===== src/rtl/dcmi_capture_ctrl_pkg.sv =====
// Shared definitions for the ZX-to-DCMI capture path: FSM encoding,
// default window geometry and the DCMI byte layout.
package dcmi_capture_ctrl_pkg;

  typedef enum logic [1:0] {
    ST_IDLE  = 2'd0,
    ST_SYNC  = 2'd1,
    ST_FRAME = 2'd2,
    ST_END   = 2'd3
  } cap_state_e;

  localparam int DEF_CNT_W    = 10;
  localparam int DEF_H_START  = 96;
  localparam int DEF_H_WIDTH  = 320;
  localparam int DEF_V_START  = 24;
  localparam int DEF_V_HEIGHT = 240;

  // DCMI byte carries the ZX colour nibble {I,B,G,R} in the low bits.
  function automatic logic [7:0] dcmi_byte(input logic [3:0] rgbi);
    return {4'b0000, rgbi};
  endfunction

endpackage


===== src/rtl/dcmi_capture_ctrl_zx_sync_counter.sv =====
// ZX raster position tracker: registers HS/VS once, detects falling edges
// and maintains saturating pixel (h_cnt) and line (v_cnt) counters.
module zx_sync_counter #(
  parameter int CNT_W = 10
) (
  input  logic             clk,
  input  logic             rst_n,
  input  logic             hs,
  input  logic             vs,
  output logic             hs_fall,
  output logic             vs_fall,
  output logic [CNT_W-1:0] h_cnt,
  output logic [CNT_W-1:0] v_cnt
);

  localparam logic [CNT_W-1:0] CNT_MAX = '1;

  logic hs_q;
  logic vs_q;

  assign hs_fall = hs_q & ~hs;
  assign vs_fall = vs_q & ~vs;

  always_ff @(posedge clk or negedge rst_n) begin
    if (!rst_n) begin
      hs_q  <= 1'b0;
      vs_q  <= 1'b0;
      h_cnt <= '0;
      v_cnt <= '0;
    end else begin
      hs_q <= hs;
      vs_q <= vs;
      if (hs_fall)
        h_cnt <= '0;
      else if (h_cnt != CNT_MAX)
        h_cnt <= h_cnt + 1'b1;
      // A frame start wins over the line start that usually coincides with it.
      if (vs_fall)
        v_cnt <= '0;
      else if (hs_fall && (v_cnt != CNT_MAX))
        v_cnt <= v_cnt + 1'b1;
    end
  end

endmodule


===== src/rtl/dcmi_capture_ctrl.sv =====
// Frame-capture sequencer: crops a window out of the ZX raster and drives
// registered DCMI data/valid strobes, single-shot or continuous.
module dcmi_capture_ctrl
  import dcmi_capture_ctrl_pkg::*;
#(
  parameter int CNT_W    = DEF_CNT_W,
  parameter int H_START  = DEF_H_START,
  parameter int H_WIDTH  = DEF_H_WIDTH,
  parameter int V_START  = DEF_V_START,
  parameter int V_HEIGHT = DEF_V_HEIGHT
) (
  input  logic       ZX_PIX_CLK,
  input  logic       ZX_RST_N,
  input  logic [3:0] ZX_RGBI,
  input  logic       ZX_HS,
  input  logic       ZX_VS,
  input  logic       CAP_REQ,
  input  logic       CAP_CONT,
  output logic [7:0] DCMI_DATA,
  output logic       DCMI_HSYNC,
  output logic       DCMI_VSYNC,
  output logic       CAP_BUSY,
  output logic       CAP_DONE,
  output logic       CAP_ERR,
  output logic [7:0] FRAME_CNT,
  output cap_state_e dbg_state
);

  localparam logic [CNT_W:0] H_LO   = (CNT_W+1)'(H_START);
  localparam logic [CNT_W:0] H_HI   = (CNT_W+1)'(H_START + H_WIDTH);
  localparam logic [CNT_W:0] V_LO   = (CNT_W+1)'(V_START);
  localparam logic [CNT_W:0] V_HI   = (CNT_W+1)'(V_START + V_HEIGHT);
  localparam logic [CNT_W:0] V_LAST = (CNT_W+1)'(V_START + V_HEIGHT - 1);

  logic             hs_fall;
  logic             vs_fall;
  logic [CNT_W-1:0] h_cnt;
  logic [CNT_W-1:0] v_cnt;
  logic [3:0]       rgbi_q;
  cap_state_e       state;
  cap_state_e       state_nx;
  logic             err_set;
  logic             err_clr;
  logic             in_h;
  logic             in_v;
  logic             frame_last;
  logic             win_v;
  logic             win_hv;

  zx_sync_counter #(.CNT_W(CNT_W)) u_sync (
    .clk     (ZX_PIX_CLK),
    .rst_n   (ZX_RST_N),
    .hs      (ZX_HS),
    .vs      (ZX_VS),
    .hs_fall (hs_fall),
    .vs_fall (vs_fall),
    .h_cnt   (h_cnt),
    .v_cnt   (v_cnt)
  );

  assign in_h = ({1'b0, h_cnt} >= H_LO) && ({1'b0, h_cnt} < H_HI);
  assign in_v = ({1'b0, v_cnt} >= V_LO) && ({1'b0, v_cnt} < V_HI);
  // This line start moves v_cnt past the last window line.
  assign frame_last = hs_fall && !vs_fall && ({1'b0, v_cnt} == V_LAST);
  assign win_v  = (state == ST_FRAME) && in_v;
  assign win_hv = win_v && in_h;

  assign CAP_BUSY  = (state == ST_SYNC) || (state == ST_FRAME);
  assign dbg_state = state;

  always_comb begin
    state_nx = state;
    err_set  = 1'b0;
    err_clr  = 1'b0;
    case (state)
      ST_IDLE: begin
        if (CAP_REQ) begin
          state_nx = ST_SYNC;
          err_clr  = 1'b1;
        end
      end
      ST_SYNC: begin
        if (vs_fall) state_nx = ST_FRAME;
      end
      ST_FRAME: begin
        if (vs_fall) begin
          state_nx = ST_SYNC;
          err_set  = 1'b1;
        end else if (frame_last) begin
          state_nx = ST_END;
        end
      end
      ST_END: begin
        state_nx = (CAP_CONT && CAP_REQ) ? ST_SYNC : ST_IDLE;
      end
      default: state_nx = ST_IDLE;
    endcase
  end

  always_ff @(posedge ZX_PIX_CLK or negedge ZX_RST_N) begin
    if (!ZX_RST_N) begin
      state      <= ST_IDLE;
      rgbi_q     <= 4'h0;
      DCMI_DATA  <= 8'h00;
      DCMI_HSYNC <= 1'b0;
      DCMI_VSYNC <= 1'b0;
      CAP_DONE   <= 1'b0;
      CAP_ERR    <= 1'b0;
      FRAME_CNT  <= 8'h00;
    end else begin
      state      <= state_nx;
      rgbi_q     <= ZX_RGBI;
      DCMI_VSYNC <= win_v;
      DCMI_HSYNC <= win_hv;
      DCMI_DATA  <= win_hv ? dcmi_byte(rgbi_q) : 8'h00;
      CAP_DONE   <= (state == ST_END);
      if (state == ST_END)
        FRAME_CNT <= FRAME_CNT + 8'd1;
      if (err_set)
        CAP_ERR <= 1'b1;
      else if (err_clr)
        CAP_ERR <= 1'b0;
    end
  end

endmodule


===== config.mk =====
export PLATFORM = ihp-sg13g2
export DESIGN_NAME = dcmi_capture_ctrl
export DESIGN_NICKNAME = d
export VERILOG_FILES = /design/src/rtl/dcmi_capture_ctrl_pkg.sv /design/src/rtl/dcmi_capture_ctrl_zx_sync_counter.sv /design/src/rtl/dcmi_capture_ctrl.sv
export SDC_FILE = /design/constraint.sdc
export NUM_CORES = 1
export LEC_CHECK = 0
export ABC_AREA = 1
export BUFFER_PORTS_ARGS = -buffer_cell sg13g2_buf_2
export CAP_MARGIN = 20
export CORE_MARGIN = 18
export CORE_UTILIZATION = 40
export DETAILED_ROUTE_END_ITERATION = 16
export PLACE_DENSITY_LB_ADDON = 0.3
export SYNTH_ARGS = -nofsm -noshare
export SYNTH_HDL_FRONTEND = slang
export SYNTH_SLANG_ARGS = --single-unit

===== constraint.sdc =====
create_clock -name ZX_PIX_CLK -period 2.05 [get_ports ZX_PIX_CLK]
set_clock_uncertainty 0.2 [all_clocks]
set_input_delay 0.205 -clock ZX_PIX_CLK [delete_from_list [all_inputs] [get_ports ZX_PIX_CLK]]
set_output_delay 0.205 -clock ZX_PIX_CLK [all_outputs]
set_load 0.02 [all_outputs]

=== Word-level counts from Yosys, hierarchy flattened ===
Index checks and enable logic that the tools add are counted.

* Add/subtract/negate cells: 3
* $lt $le $gt $ge: 4
* Equal/unequal tests: 9
* Multiplexer cells: 17
* Bitwise logic cells: 4
* Reduce and logical (&&, ||, !) cells: 15

{| class="wikitable"
|+ Operator list
! kind !! count
|-
| 2-to-1 mux 10 bit || 4
|-
| adder 10 x 1 -> 10 bit (second input constant) || 2
|-
| < comparator 10 x 9 -> 1 bit (second input constant) || 2
|-
| != test 10 bit (second input constant) || 2
|-
| == test 10 x 9 -> 1 bit (second input constant) || 1
|-
| greater-or-equal comparator 10 x 5 -> 1 bit (second input constant) || 1
|-
| greater-or-equal comparator 10 x 7 -> 1 bit (second input constant) || 1
|-
| adder 8 x 1 -> 8 bit (second input constant) || 1
|-
| logical AND 1 bit || 8
|-
| 2-to-1 mux 2 bit || 4
|-
| one-hot mux 2 bit (4 select lines) || 1
|-
| 2-to-1 mux 1 bit || 7
|-
| nonzero test 2 bit || 3
|-
| == test 2 bit (second input constant) || 2
|-
| 2-to-1 mux 4 bit || 1
|-
| != test 2 bit (second input constant) || 2
|-
| != test 3 bit (second input constant) || 1
|-
| AND reduction 3 bit || 1
|-
| bitwise AND 1 bit || 2
|-
| == test 2 x 1 -> 1 bit (second input constant) || 1
|-
| zero test 2 bit || 1
|-
| NOT 1 bit || 2
|-
| zero test 1 bit || 1
|-
| logical OR 1 bit || 1
|}

* Register bits after elaboration: 44
* Input port bits: 10
* Output and inout port bits: 23
* Logic and storage cells: 64

=== Longest topological paths before layout ===
Gate-level depths: netlist (run 1).

* Depth in word-level cells: 8
* Mapped depth: 10
* Mapped depth without buffers: 9

=== Hierarchy ===
A second synthesis (run 1) with hierarchy kept.

* Cells, all modules: 230
* Area total of the unflattened synthesis: 3706.8 µm²

{| class="wikitable"
|+ By module, submodules not included
! module !! instances !! cells an instance !! area an instance (µm²) !! seq. area each (µm²)
|-
| zx_sync_counter || 1 || 131 || 1972.3 || 1077.8
|-
| dcmi_capture_ctrl || 1 || 99 || 1734.6 || 1077.8
|}

=== Least setup slack after synthesis (run 1) ===
Ideal clock, no wire load.

* Kind: flip-flop to flip-flop
* From: register state[0], in the netlist dbg_state[0]
* To: register FRAME_CNT[7]
* Library setup time: 124 ps
* Arrival time: 1000 ps
* Required time: 1726 ps
* Slack: 725 ps
* Stages on the path, launching flop included: 10
* Clock period less this slack: 1325 ps
* Cell sequence: dfrbpq_1 -> nand2_2 -> inv_2 -> and3_1 -> nand2_1 -> nor2b_2 -> nand2_1 -> nor2b_1 -> nand2_1 -> xnor2_1

* Longest elaborated chain between the ends: 1

{| class="wikitable"
|+ Ends and longest elaborated chain
! item !! line !! source
|-
| start, declared || dcmi_capture_ctrl.sv:40 || <nowiki>cap_state_e state;</nowiki>
|-
| start signal, assigned || dcmi_capture_ctrl.sv:111 || <nowiki>state <= state_nx;</nowiki>
|-
| == test 2 bit || dcmi_capture_ctrl.sv:117 || <nowiki>if (state == ST_END)</nowiki>
|-
| end signal, assigned || dcmi_capture_ctrl.sv:118 || <nowiki>FRAME_CNT <= FRAME_CNT + 8'd1;</nowiki>
|-
| end, declared || dcmi_capture_ctrl.sv:25 || <nowiki>output logic [7:0] FRAME_CNT,</nowiki>
|}

No other way between the ends.
A chain may end at the register's enable or synchronous reset.

=== Final worst setup path (run 1) ===
* From: input ZX_HS
* To: register u_sync.v_cnt[8]

* Longest elaborated chain between the ends: 4

{| class="wikitable"
|+ Ends and longest elaborated chain
! item !! line !! source
|-
| start, declared || dcmi_capture_ctrl.sv:15 || <nowiki>input logic ZX_HS,</nowiki>
|-
| NOT 1 bit || dcmi_capture_ctrl_zx_sync_counter.sv:21 || <nowiki>assign hs_fall = hs_q & ~hs;</nowiki>
|-
| bitwise AND 1 bit || dcmi_capture_ctrl_zx_sync_counter.sv:21 ||
|-
| logical AND 1 bit || dcmi_capture_ctrl_zx_sync_counter.sv:40 || <nowiki>else if (hs_fall && (v_cnt != CNT_MAX))</nowiki>
|-
| nonzero test 2 bit (no source line) || - ||
|-
| end signal, assigned || dcmi_capture_ctrl_zx_sync_counter.sv:41 || <nowiki>v_cnt <= v_cnt + 1'b1;</nowiki>
|-
| end, declared || dcmi_capture_ctrl_zx_sync_counter.sv:13 || <nowiki>output logic [CNT_W-1:0] v_cnt</nowiki>
|}

No other way between the ends.

==> results of run 1 <==
-- kinds of logic after synthesis --
group                     share of synthesized area
buffers and inverters                        0.0548
other                                       0.00199
DFF                                           0.592
AOI/OAI and AO/OA                            0.0454
and+or+nand+nor                               0.234
xor gates and xnor gates                     0.0718
-- cell usage after synthesis, types with 4 or more instances --
| master | count |
|---|---|
| buf_1 | 5 |
| and2_1 | 5 |
| inv_1 | 19 |
| xor2_1 | 6 |
| nand3_1 | 18 |
| o21ai_1 | 10 |
| nand2_2 | 5 |
| a21oi_1 | 5 |
| nand4_1 | 6 |
| nand2_1 | 25 |
| nor2_1 | 15 |
| dfrbpq_1 | 44 |
| nor3_1 | 4 |
| xnor2_1 | 12 |
-- area by class of cell --
type                       instances  area [sq um]
fill                             509          4400
sequential                        44          2160
multi-input combinational        130          1280
timing repair buffer              49           479
clock buffer                       9           131
inverter                          22           125
tie                                4          29.0
clock inverter                     4          21.8
-- routing by layer --
metal	up-vias	GRT usage
Metal1	808	-
Metal2	615	0.126
Metal3	8	0.0699
Metal4	0	0
Metal5	-	0
-- state kept, by name, summed over array words and instances (netlist names) --
name / cells
u_sync.v_cnt: 10
CAP_DONE: 1
u_sync.vs_q: 1
FRAME_CNT: 8
u_sync.hs_q: 1
CAP_ERR: 1
DCMI_HSYNC: 1
dbg_state: 2
DCMI_DATA: 4
u_sync.h_cnt: 10
rgbi_q: 4
DCMI_VSYNC: 1
-- per-stage QoR --
stage | util | instances | worst slack [ps]
global route | 0.489 | 262 | 396
global placement | 0.456 | 241 | 572
finish | 0.489 | 262 | 493
CTS | 0.489 | 262 | 473
detailed placement | 0.456 | 241 | 571
floorplan | - | 208 | 725
-- worst min-delay path by stage --
stage / from / to / cells after the start
floorplan: ZX_RGBI[0] / rgbi_q[0] / 0
global placement: rgbi_q[3] / DCMI_DATA[3] / 1
detailed placement: rgbi_q[2] / DCMI_DATA[2] / 1
CTS: CAP_CONT / dbg_state[0] / 4
global route: CAP_CONT / dbg_state[0] / 4
finish: CAP_CONT / dbg_state[0] / 4
-- where the power goes --
group | internal (uW) | switching, uW
registers | 1320 | 57.4
logic | 139 | 177
clock network | 167 | 187
-- critical path: stages --
cell           delay [ps]
dlygate4sd3_1         360
buf_2                  80
nand2b_1              200
inv_2                  90
buf_1                 160
nand2_2                90
buf_1                 140
nand2_2                50
nand2_1                50
nand2_1                30
==> metrics.md, run 1 <==
| Metric | Value |
|---|---|
| Outcome | `finished, final reports clean` |
| CTS Buffer Depth | `2` |
| Setup crit end | `u_sync.v_cnt[8]` |
| HPWL after detailed placement | `4010 microns` |
| NumNets Final | `between 200 and 300` |
| Hold buffers post-CTS | `8` |
| Synth Instances | `between 200 and 250` |
| Area of the core | `around 0.0086 sq mm` |
| Sequential element share of the synthesized area | `0.592` |
| Antenna Diode Count | `0` |
| RSZ-0062 raised after global routing | `no` |
| Vias/cell | `between 5 and 6` |
| Placed Area | `0.00394 sq mm` |
| Vias in the first global route | `1,592` |
| Critical path class | `input pin to flip-flop` |
| #FFs+latches synth | `between 40 and 50` |
| Hold WS | `54.7 ps` |
| Reg clk slew, reported paths | `around 40 ps` |
| Worst Hold Class | `input pin to flip-flop` |
| Critical Path Start | `ZX_HS` |
| Avg Cell Area, Syn | `17.8 sq um` |
| Pin count of the biggest net entering global routing | `9` |
| Die ar. | `0.0173 sq mm` |
| Synth-to-layout area growth | `15.9%` |
| CTS tree | `done` |
| Required time worst endpoint | `between 1500 and 2000 ps` |
| Die height | `131 microns` |
| Routability congestion estimate | `roughly 0.49` |
| Global-route wire length before repair | `~9000 microns` |
| Yosys warning count | `1` |
| Max layer used | `Metal4` |
| R2r setup slk | `approximately 560 ps` |
| DRT Metal2 WL | `a little over 3000 microns` |
| Post_cts resized | `0` |
| Pins Over Slew Limit | `0` |
| Routed wl Metal3 | `2280 microns` |
| ANT nets after route | `0` |
| Wire length per cell | `20.5 microns` |
| Power per cell area | `484 mW/mm^2` |
| Max-fanout violation count | `0` |
| Max Clk Rate | `642 MHz` |
| CTS Buf Count | `9` |
| Worst vdd ir | `0.00484 V` |
| Worst reg2reg path startpoint | `u_sync.h_cnt[0]` |
| Yosys top cell area share | `0.592` |
| Initial DRT Pass Iterations | `4` |
| Initial antenna violation count | `0` |
| Post-CTS setup buffer count | `0` |
| Fin crit period | `between 1500 and 2000 ps` |
| Crit path DAT | `1470 ps` |
| Commonest non-fill, non-tap cells in the layout | `dfrbpq_1 (44), buf_2 (28), nand2_1 (25)` |
| Synthesized area | `between 0.003 and 0.004 sq mm` |
| Worst-path fanout max | `7` |
| Metal4 routed WL | `62 microns` |
| GRT overflow | `0` |
| Final hold violations | `0` |
| Main area contributors after synthesis | `dfrbpq_1 (59%), nand2_1 (5.0%), xnor2_1 (4.8%)` |
| Well Taps | `0` |
| Finished Cell Area | `about 0.0042 sq mm` |
| Initial Util | `0.422` |
| Total chip power | `2040 uW` |
| Slew HR | `0.908` |
| Cell taking the most area after synthesis | `dfrbpq_1` |
| Share of cells above drive strength 1 | `0.195` |
| Vias | `around 1,400` |
| Io pins | `33` |
| Post-Route WL | `5370 microns` |
| Die width | `131 microns` |
| DRC | `0` |
| GRT Total Usage | `0.0471` |
| R2R depth | `9` |
| Worst skew pair latency | `between 200 and 250 ps` |
| DR iter-0 viols | `75` |
| Slew @ Worst Pin | `230 ps` |
| CTS sink count | `between 40 and 50` |
| Netlist cell types | `28` |
| Fin crit share | `0.759` |
| Max-cap viol count | `0` |
| Reg2reg end | `u_sync.h_cnt[1]` |
| Worst Setup End Kind | `flip-flop` |
| Row cnt | `24` |
| Port Buffers | `28` |
| P_leak | `approximately 0.3 uW` |
| Top_reg_cell synth | `dfrbpq_1` |
| Commonest non-fill, non-tap cell in the layout | `dfrbpq_1` |
| Startpoint types | `input pin` |
| Root buffer cell | `buf_4` |
| Setup Viol. Count Final | `0` |
| Setup TNS | `0 ps` |
| # H-tree levels | `3` |
Power figures use the tool's default switching activity.
==> run 2: changes to the inputs <==
--- a/config.mk
+++ b/config.mk
@@ -5,7 +5,7 @@
 export SDC_FILE = /design/constraint.sdc
 export NUM_CORES = 1
 export LEC_CHECK = 0
-export ABC_AREA = 1
+export ABC_AREA = 0
 export BUFFER_PORTS_ARGS = -buffer_cell sg13g2_buf_2
 export CAP_MARGIN = 20
 export CORE_MARGIN = 18
==> constraint.sdc (replaced) <==
create_clock -name ZX_PIX_CLK -period 1.3 [get_ports ZX_PIX_CLK]
set_clock_uncertainty 0.2 [all_clocks]
set_input_delay 0.13 -clock ZX_PIX_CLK [delete_from_list [all_inputs] [get_ports ZX_PIX_CLK]]
set_output_delay 0.13 -clock ZX_PIX_CLK [all_outputs]
set_load 0.02 [all_outputs]
==> run 2 against run 1 <==
Total power up 50%. Critical path depth down 6. Area after synthesis down 2.0%. Sequential share of layout area up 0.088 points. Global-route usage about the same. Critical endpoint unchanged. First-iteration DRC count down 17%. Combinational power up 24%. Critical path type is now flip-flop to flip-flop. Synthesized cell count down 7.8%. Clock power up 57%. Register-to-register slack worse by 470 ps.
==> metrics.md, run 2 <==
| Metric | Value |
|---|---|
| R2r setup slk | `90 ps (was 560 ps)` |
| Reg clk slew, reported paths | `40 ps (about the same)` |
| CTS Buf Count | `9 (unchanged)` |
| Fin crit share | `0.928` |
| Die ar. | `0.0170 sq mm (was 0.0173 sq mm)` |
| Worst Hold Path Cells | `1 (was 4)` |
| Largest family of logic cells by synthesized area | `simple AND/OR/NAND/NOR gates (unchanged)` |
| Synth Instances | `189 (was 205)` |
| Top cells by count, synth | `dfrbpq_1 (44), a21oi_1 (20), nor2_1 (16) (was dfrbpq_1 (44), nand2_1 (25), inv_1 (19))` |
| Hold worst-path end | `DCMI_DATA[2] (was dbg_state[0])` |
| Worst vdd ir | `0.00882 V (was 0.00484 V)` |
| Area of the core | `0.00853 sq mm (was 0.00862 sq mm)` |
| Initial antenna violation count | `0 (unchanged)` |
| NumNets Final | `257 (was 270)` |
| Worst path buffer plus inverter count | `0 (was 5)` |
| Max-fanout violation count | `0 (unchanged)` |
| Crit path DAT | `1110 ps (was 1470 ps)` |
| Worst-path fanout max | `5 (was 7)` |
| DRT Metal2 WL | `3090 microns (was 3020 microns)` |
| Root buffer cell | `buf_4 (unchanged)` |
| HPWL after detailed placement | `4030 microns (was 4010 microns)` |
| Worst skew pair latency | `220 ps (was 230 ps)` |
| Fin crit period | `roughly 1200 ps` |
| Routability congestion estimate | `0.489 (was 0.487)` |
| Antenna Diode Count | `0 (unchanged)` |
| Die width | `130 microns (was 131 microns)` |
| ANT nets after route | `0 (unchanged)` |
| Simple-gate portion of the synthesized area | `0.231 (was 0.234)` |
| Max Clk Rate | `829 MHz` |
| Die height | `130 microns (was 131 microns)` |
| Sequential element share of the synthesized area | `0.605 (was 0.592)` |
| Metal4 routed WL | `34 microns (was 62 microns)` |
| Non-Filler Instances | `249 (was 262)` |
| Worst Hold Class | `flip-flop to flip-flop (was input pin to flip-flop)` |
| GRT Total Usage | `0.0474 (was 0.0471)` |
| Worst path cell trace | `nand4_1 -> nor3_2 -> a21oi_1 -> nor3_2 (was dlygate4sd3_1 -> buf_2 -> nand2b_1 -> inv_2 -> buf_1 -> nand2_2 -> buf_1 -> nand2_2 -> nand2_1 -> nand2_1)` |
| CTS tree | `done (unchanged)` |
| Placed cell count | `226 (was 241)` |
| DR iter-0 viols | `62 (was 75)` |
| R2R depth | `4 (was 9)` |
| Main area contributors after synthesis | `dfrbpq_1 (60%), a21oi_1 (5.1%), nor2_1 (3.3%) (was dfrbpq_1 (59%), nand2_1 (5.0%), xnor2_1 (4.8%))` |
| Wire length per cell | `22.4 microns (was 20.5 microns)` |
| # H-tree levels | `3 (unchanged)` |
| Io pins | `33 (unchanged)` |
| Setup Viol. Count Final | `0 (unchanged)` |
| CTS sink count | `44 (unchanged)` |
| Placed Area | `0.00389 sq mm (was 0.00394 sq mm)` |
| Top-count cell post-synth | `dfrbpq_1 (unchanged)` |
| Regs by FF count | `u_sync.h_cnt x10, u_sync.v_cnt x10, FRAME_CNT x8 (unchanged)` |
| Initial DRT Pass Iterations | `4 (unchanged)` |
| Hold WS | `58.2 ps (was 54.7 ps)` |
| Outcome | `finished, final reports clean (unchanged)` |
| Netlist cell types | `30 (was 28)` |
| Power per cell area | `726 mW/mm^2 (was 484 mW/mm^2)` |
| Vias in the first global route | `1,601 (was 1,592)` |
| Top cell family by delay on the critical path | `simple AND/OR/NAND/NOR gates (was buffers and inverters)` |
| Most used cell, CP | `nor3_2` |
| Post-synthesis mux area share | `0 (unchanged)` |
| Worst reg2reg path startpoint | `u_sync.v_cnt[5] (was u_sync.h_cnt[0])` |
| Worst Setup End Kind | `flip-flop (unchanged)` |
| Required time worst endpoint | `1200 ps (was 1960 ps)` |
| Well Taps | `0 (unchanged)` |
| Top_reg_cell synth | `dfrbpq_1 (unchanged)` |
| Avg Cell Area, Syn | `18.9 sq um (was 17.8 sq um)` |
| Routed wl Metal3 | `2460 microns (was 2280 microns)` |
| Port Buffers | `28 (unchanged)` |
| Multi-input logic area | `0.00130 sq mm (was 0.00128 sq mm)` |
| Vias | `1,465 (was 1,431)` |
| Reg2reg end | `u_sync.v_cnt[8] (was u_sync.h_cnt[1])` |
| Row cnt | `24 (unchanged)` |
| Yosys top cell area share | `0.605 (was 0.592)` |
| Register area | `0.00216 sq mm (unchanged)` |
| Global-route wire length before repair | `9230 microns (was 9040 microns)` |
| CTS Buffer Depth | `2 (unchanged)` |
| Share of cells above drive strength 1 | `0.189 (was 0.195)` |
| Initial Util | `0.418 (was 0.422)` |
| Setup TNS | `0 ps (unchanged)` |
| Slew @ Worst Pin | `254 ps (was 230 ps)` |
| Synthesized area | `0.00357 sq mm (was 0.00364 sq mm)` |
| GRT overflow | `0 (unchanged)` |
| # fillers | `505 (was 509)` |
| Finished Core Util | `0.493 (was 0.489)` |
| Synth-to-layout area growth | `18.1% (was 15.9%)` |
| P_leak | `0.289 uW (was 0.293 uW)` |
| Yosys warning count | `1 (unchanged)` |
| Xor and xnor area share after synthesis | `0.0366 (was 0.0718)` |
| Critical path class | `flip-flop to flip-flop (was input pin to flip-flop)` |
| #FFs+latches synth | `44 (unchanged)` |
| Compound-cell area share of the yosys netlist | `0.0962 (was 0.0454)` |
| Commonest non-fill, non-tap cell in the layout | `dfrbpq_1 (unchanged)` |
| Post-Route WL | `5580 microns (was 5370 microns)` |
| Commonest non-fill, non-tap cells in the layout | `dfrbpq_1 (44), buf_2 (31), a21oi_1 (20) (was dfrbpq_1 (44), buf_2 (28), nand2_1 (25))` |
| Slowest CP cell | `nand4_1 (was dlygate4sd3_1)` |
| Hold path start | `rgbi_q[2] (was CAP_CONT)` |
| Startpoint types | `flip-flop (was input pin)` |
| Critical Path Max Stage Delay | `240 ps (was 360 ps)` |
| Pins Over Slew Limit | `0 (unchanged)` |
| Vias/cell | `5.88 (was 5.46)` |
| Final hold violations | `0 (unchanged)` |
| Max-cap viol count | `0 (unchanged)` |
| Slew HR | `0.899 (was 0.908)` |
| Pin count of the biggest net entering global routing | `9 (unchanged)` |
| Cell taking the most area after synthesis | `dfrbpq_1 (unchanged)` |
| Finished Cell Area | `0.00421 sq mm (was 0.00422 sq mm)` |
| DRC | `0 (unchanged)` |
-- run 2: changes by cell type after synthesis, moves of 3 or more --
cell / delta
and2_1: +7
nand2_2: -5
nand3_1: -11
and3_1: +3
a21oi_1: +15
nand2_1: -16
inv_2: -3
or3_1: +3
inv_1: -12
and4_1: +3
xnor2_1: -7
-- run 2: where the power goes --
group	total [uW]	internal [uW]	switching, uW
Combinational	392	175	217
Sequential	2110	2020	94.5
Clock	556	264	292
-- run 2: how the worst max path moves through the flow --
stage                    startpoint         endpoint  slack [ps]  cells past startpoint
floorplan              dbg_state[1]     FRAME_CNT[5]         130                      5
global placement              ZX_HS     dbg_state[0]         100                      5
detailed placement            ZX_HS     dbg_state[0]          50                      5
CTS                     u_sync.hs_q     dbg_state[0]          80                      4
global route        u_sync.v_cnt[5]  u_sync.v_cnt[7]          -5                      4
finish              u_sync.v_cnt[5]  u_sync.v_cnt[8]          90                      4
-- run 2: kinds of logic (layout without fill, tap and decap cells) --
group	Yosys count	after routing
buffers and inverters	14	71
and+or+nand+nor	85	85
other	1	4
DFF	44	44
xor gates and xnor gates	9	9
AOI/OAI and AO/OA	36	36
-- run 2: repair_timing --
item                       4_1_cts  5_1_grt
hold buffers                     9        0
setup buffers                    0        1
hold endpoints to repair        17        0
setup endpoints to repair        0        3
resized for setup                0        0
-- run 2: metal layers --
metal	vias to the layer above	track usage	part of all wire
Metal1	802	-	-
Metal2	653	0.118	0.55
Metal3	10	0.0767	0.44
Metal4	0	0	0.0061
Metal5	-	0	0
-- run 2: area by class of cell --
cell class                 instances  share of cell area
clock buffer                       9              0.0310
clock inverter                     4             0.00517
inverter                           7             0.00905
multi-input combinational        130               0.308
sequential                        44               0.512
tie                                4             0.00689
timing repair buffer              51               0.128
-- run 2: worst register-to-register path, delay by kind of cell (launching register included) --
family,cells,stage delay (ps)
AND/OR/NAND/NOR,3,550
flip-flops,1,220
AO/OA/AOI/OAI,1,120
-- run 2: metrics by stage --
stage | power (uW) | setup slack (ps)
floorplan | 2360 | 129
finish | 3060 | 93.8
detailed placement | 2510 | 53.7
CTS | 3080 | 78.7
global route | 3180 | -4.51
global placement | 2510 | 99.6
==> run 3: changes to the inputs <==
--- a/config.mk
+++ b/config.mk
@@ -12,6 +12,7 @@
 export CORE_UTILIZATION = 40
 export DETAILED_ROUTE_END_ITERATION = 16
 export PLACE_DENSITY_LB_ADDON = 0.3
+export SLEW_MARGIN = 20
 export SYNTH_ARGS = -nofsm -noshare
 export SYNTH_HDL_FRONTEND = slang
 export SYNTH_SLANG_ARGS = --single-unit
==> constraint.sdc (replaced) <==
create_clock -name ZX_PIX_CLK -period 1.1 [get_ports ZX_PIX_CLK]
set_clock_uncertainty 0.2 [all_clocks]
set_input_delay 0.11 -clock ZX_PIX_CLK [delete_from_list [all_inputs] [get_ports ZX_PIX_CLK]]
set_output_delay 0.11 -clock ZX_PIX_CLK [all_outputs]
set_load 0.02 [all_outputs]
==> run 3 against run 2 <==
The flow now finishes with violations (setup timing). Routed wire length up 13%. Sequential power up 17%. Maximum frequency up 6.2%. First-iteration DRC count up 1.6%. Highest routed layer unchanged.
==> metrics.md, run 3 (synthesized netlist as in run 2, its figures left out) <==
| Metric | Value |
|---|---|
| Outcome | `finished with violations (was finished, final reports clean)` |
| Failing checks | `setup timing` |
| Reg2reg end | `u_sync.v_cnt[8] (unchanged)` |
| R2r setup slk | `-40 ps (was 90 ps)` |
| Die ar. | `0.0170 sq mm (unchanged)` |
| DRC | `0 (unchanged)` |
| Regs by FF count | `u_sync.h_cnt x10, u_sync.v_cnt x10, FRAME_CNT x8 (unchanged)` |
| Setup crit end | `u_sync.v_cnt[8] (unchanged)` |
| GRT Total Usage | `0.0513 (was 0.0474)` |
| Io pins | `33 (unchanged)` |
| NumNets Final | `310 (was 257)` |
| Final WS setup | `-35.3 ps (was 93.8 ps)` |
| Wire length per cell | `20.9 microns (was 22.4 microns)` |
| Place WS | `-64.2 ps (was 53.7 ps)` |
| Vias in the first global route | `1,683 (was 1,601)` |
| Commonest non-fill, non-tap cells in the layout | `buf_1 (44), buf_2 (42), dfrbpq_1 (31) (was dfrbpq_1 (44), buf_2 (31), a21oi_1 (20))` |
| Multi-input logic area | `0.00141 sq mm (was 0.00130 sq mm)` |
| Vias | `1,650 (was 1,465)` |
| Well Taps | `0 (unchanged)` |
| Max-fanout violation count | `0 (unchanged)` |
| Startpoint types | `flip-flop (unchanged)` |
| Routability congestion estimate | `0.470 (was 0.489)` |
| Initial antenna violation count | `0 (unchanged)` |
| Commonest non-fill, non-tap cell in the layout | `buf_1 (was dfrbpq_1)` |
| # fillers | `468 (was 505)` |
| Post-Route WL | `6300 microns (was 5580 microns)` |
| Port Buffers | `28 (unchanged)` |
| Area of the core | `0.00853 sq mm (unchanged)` |
| R2R depth | `6 (was 4)` |
| Worst-path fanout max | `3 (was 5)` |
| Row cnt | `24 (unchanged)` |
| Setup TNS | `-133 ps (was 0 ps)` |
| Die width | `130 microns (unchanged)` |
| Pins Over Slew Limit | `0 (unchanged)` |
| Max-cap viol count | `0 (unchanged)` |
| CTS tree | `done (unchanged)` |
| Worst path cell trace | `nand4_1 -> buf_4 -> nor3_2 -> buf_2 -> and3_1 -> nor3_2 (was nand4_1 -> nor3_2 -> a21oi_1 -> nor3_2)` |
| Fin crit share | `1.03 (was 0.928)` |
| CTS sink count | `44 (unchanged)` |
| Worst Setup End Kind | `flip-flop (unchanged)` |
| Worst skew pair latency | `230 ps (was 220 ps)` |
| HPWL after detailed placement | `4350 microns (was 4030 microns)` |
| CTS Buf Count | `9 (unchanged)` |
| Worst reg2reg path startpoint | `u_sync.v_cnt[3] (was u_sync.v_cnt[5])` |
| Reg clk slew, reported paths | `40 ps (about the same)` |
| Final hold violations | `0 (unchanged)` |
| Crit path DAT | `1050 ps (was 1110 ps)` |
| Share of cells above drive strength 1 | `0.328 (was 0.189)` |
| GRT overflow | `0 (unchanged)` |
| Slowest CP cell | `dfrbpq_2 (was nand4_1)` |
| Initial DRT Pass Iterations | `4 (unchanged)` |
| RSZ-0062 raised after global routing | `yes` |
| Max Clk Rate | `881 MHz (was 829 MHz)` |
| Fin crit period | `1140 ps (was 1210 ps)` |
| CTS Buffer Depth | `2 (unchanged)` |
| Root buffer cell | `buf_4 (unchanged)` |
| Critical Path Start | `u_sync.v_cnt[3] (was u_sync.v_cnt[5])` |
| Vias/cell | `5.46 (was 5.88)` |
| Most used cell, CP | `nor3_2 (unchanged)` |
| Antenna Diode Count | `0 (unchanged)` |
| Synth-to-layout area growth | `36.1% (was 18.1%)` |
| Setup Viol. Count Final | `6 (was 0)` |
| Initial Util | `0.418 (unchanged)` |
| Worst vdd ir | `0.00469 V (was 0.00882 V)` |
| Critical path class | `flip-flop to flip-flop (unchanged)` |
| Critical Path Max Stage Delay | `200 ps (was 240 ps)` |
| Slew @ Worst Pin | `207 ps (was 254 ps)` |
| Total chip power | `3710 uW (was 3060 uW)` |
| Power per cell area | `765 mW/mm^2 (was 726 mW/mm^2)` |
| Slew HR | `0.917 (was 0.899)` |
| Hold WS | `41.8 ps (was 58.2 ps)` |
| Pin count of the biggest net entering global routing | `9 (unchanged)` |
| Worst Hold Class | `input pin to flip-flop (was flip-flop to flip-flop)` |
| Required time worst endpoint | `1010 ps (was 1200 ps)` |
| Die height | `130 microns (unchanged)` |
| ANT nets after route | `0 (unchanged)` |
| P_leak | `0.260 uW (was 0.289 uW)` |
| # H-tree levels | `3 (unchanged)` |
| Global-route wire length before repair | `9840 microns (was 9230 microns)` |
| DR iter-0 viols | `63 (was 62)` |
| Register area | `0.00218 sq mm (was 0.00216 sq mm)` |
==> run 3: layout make-up <==
type                            instances  area share
Tie cell                                4     0.00598
Inverter                                7     0.00785
Timing Repair Buffer                  104       0.215
Clock buffer                            9      0.0269
Sequential cell                        44       0.449
Multi-Input combinational cell        130       0.291
Clock inverter                          4     0.00449
==> run 3: through the flow <==
step | utilization | cells | cell area [sq um]
2_1_floorplan | - | 192 | 3590
3_3_place_gp | 0.486 | 258 | 4150
3_5_place_dp | 0.486 | 258 | 4150
4_1_cts | 0.527 | 283 | 4500
5_1_grt | 0.568 | 302 | 4850
6_report | 0.568 | 302 | 4850
==> run 3: worst min path at each step <==
stage,start,endpoint,slack [ps],depth (start not counted)
after CTS,ZX_VS,u_sync.v_cnt[6],30,4
after detailed placement,ZX_RGBI[1],rgbi_q[1],2,1
after global placement,ZX_RGBI[1],rgbi_q[1],3,1
final,ZX_VS,u_sync.v_cnt[6],40,4
after floorplan,ZX_RGBI[0],rgbi_q[0],-60,0
after global routing,ZX_VS,u_sync.v_cnt[3],40,4
==> run 3: critical path, delay by kind of cell, from the launching register on <==
kind / cells / cell delay, ps
buf+inv: 2 / 230
simple gates: 4 / 390
flops: 1 / 200
==> run 3: power by group <==
group          switching, uW  internal (uW)
clock                    351            311
combinational            315            267
sequential              76.1           2390
total                    742           2970
==> run 3: timing repair <==
| item | 4_1_cts | 5_1_grt |
|---|---|---|
| hold buffers | 9 | 0 |
| pin swaps | 10 | 38 |
| resized for setup | 8 | 43 |
| setup buffers | 3 | 19 |
| endpoints found under the hold margin | 14 | 0 |
| cloned | 0 | 0 |
| setup endpoints to repair | 15 | 29 |
==> run 3: routing by layer <==
layer	GRT usage	up-vias	wire, microns
Metal5	0	-	0
Metal4	0	0	170
Metal3	0.0747	21	2600
Metal2	0.139	720	3530
Metal1	-	909	-
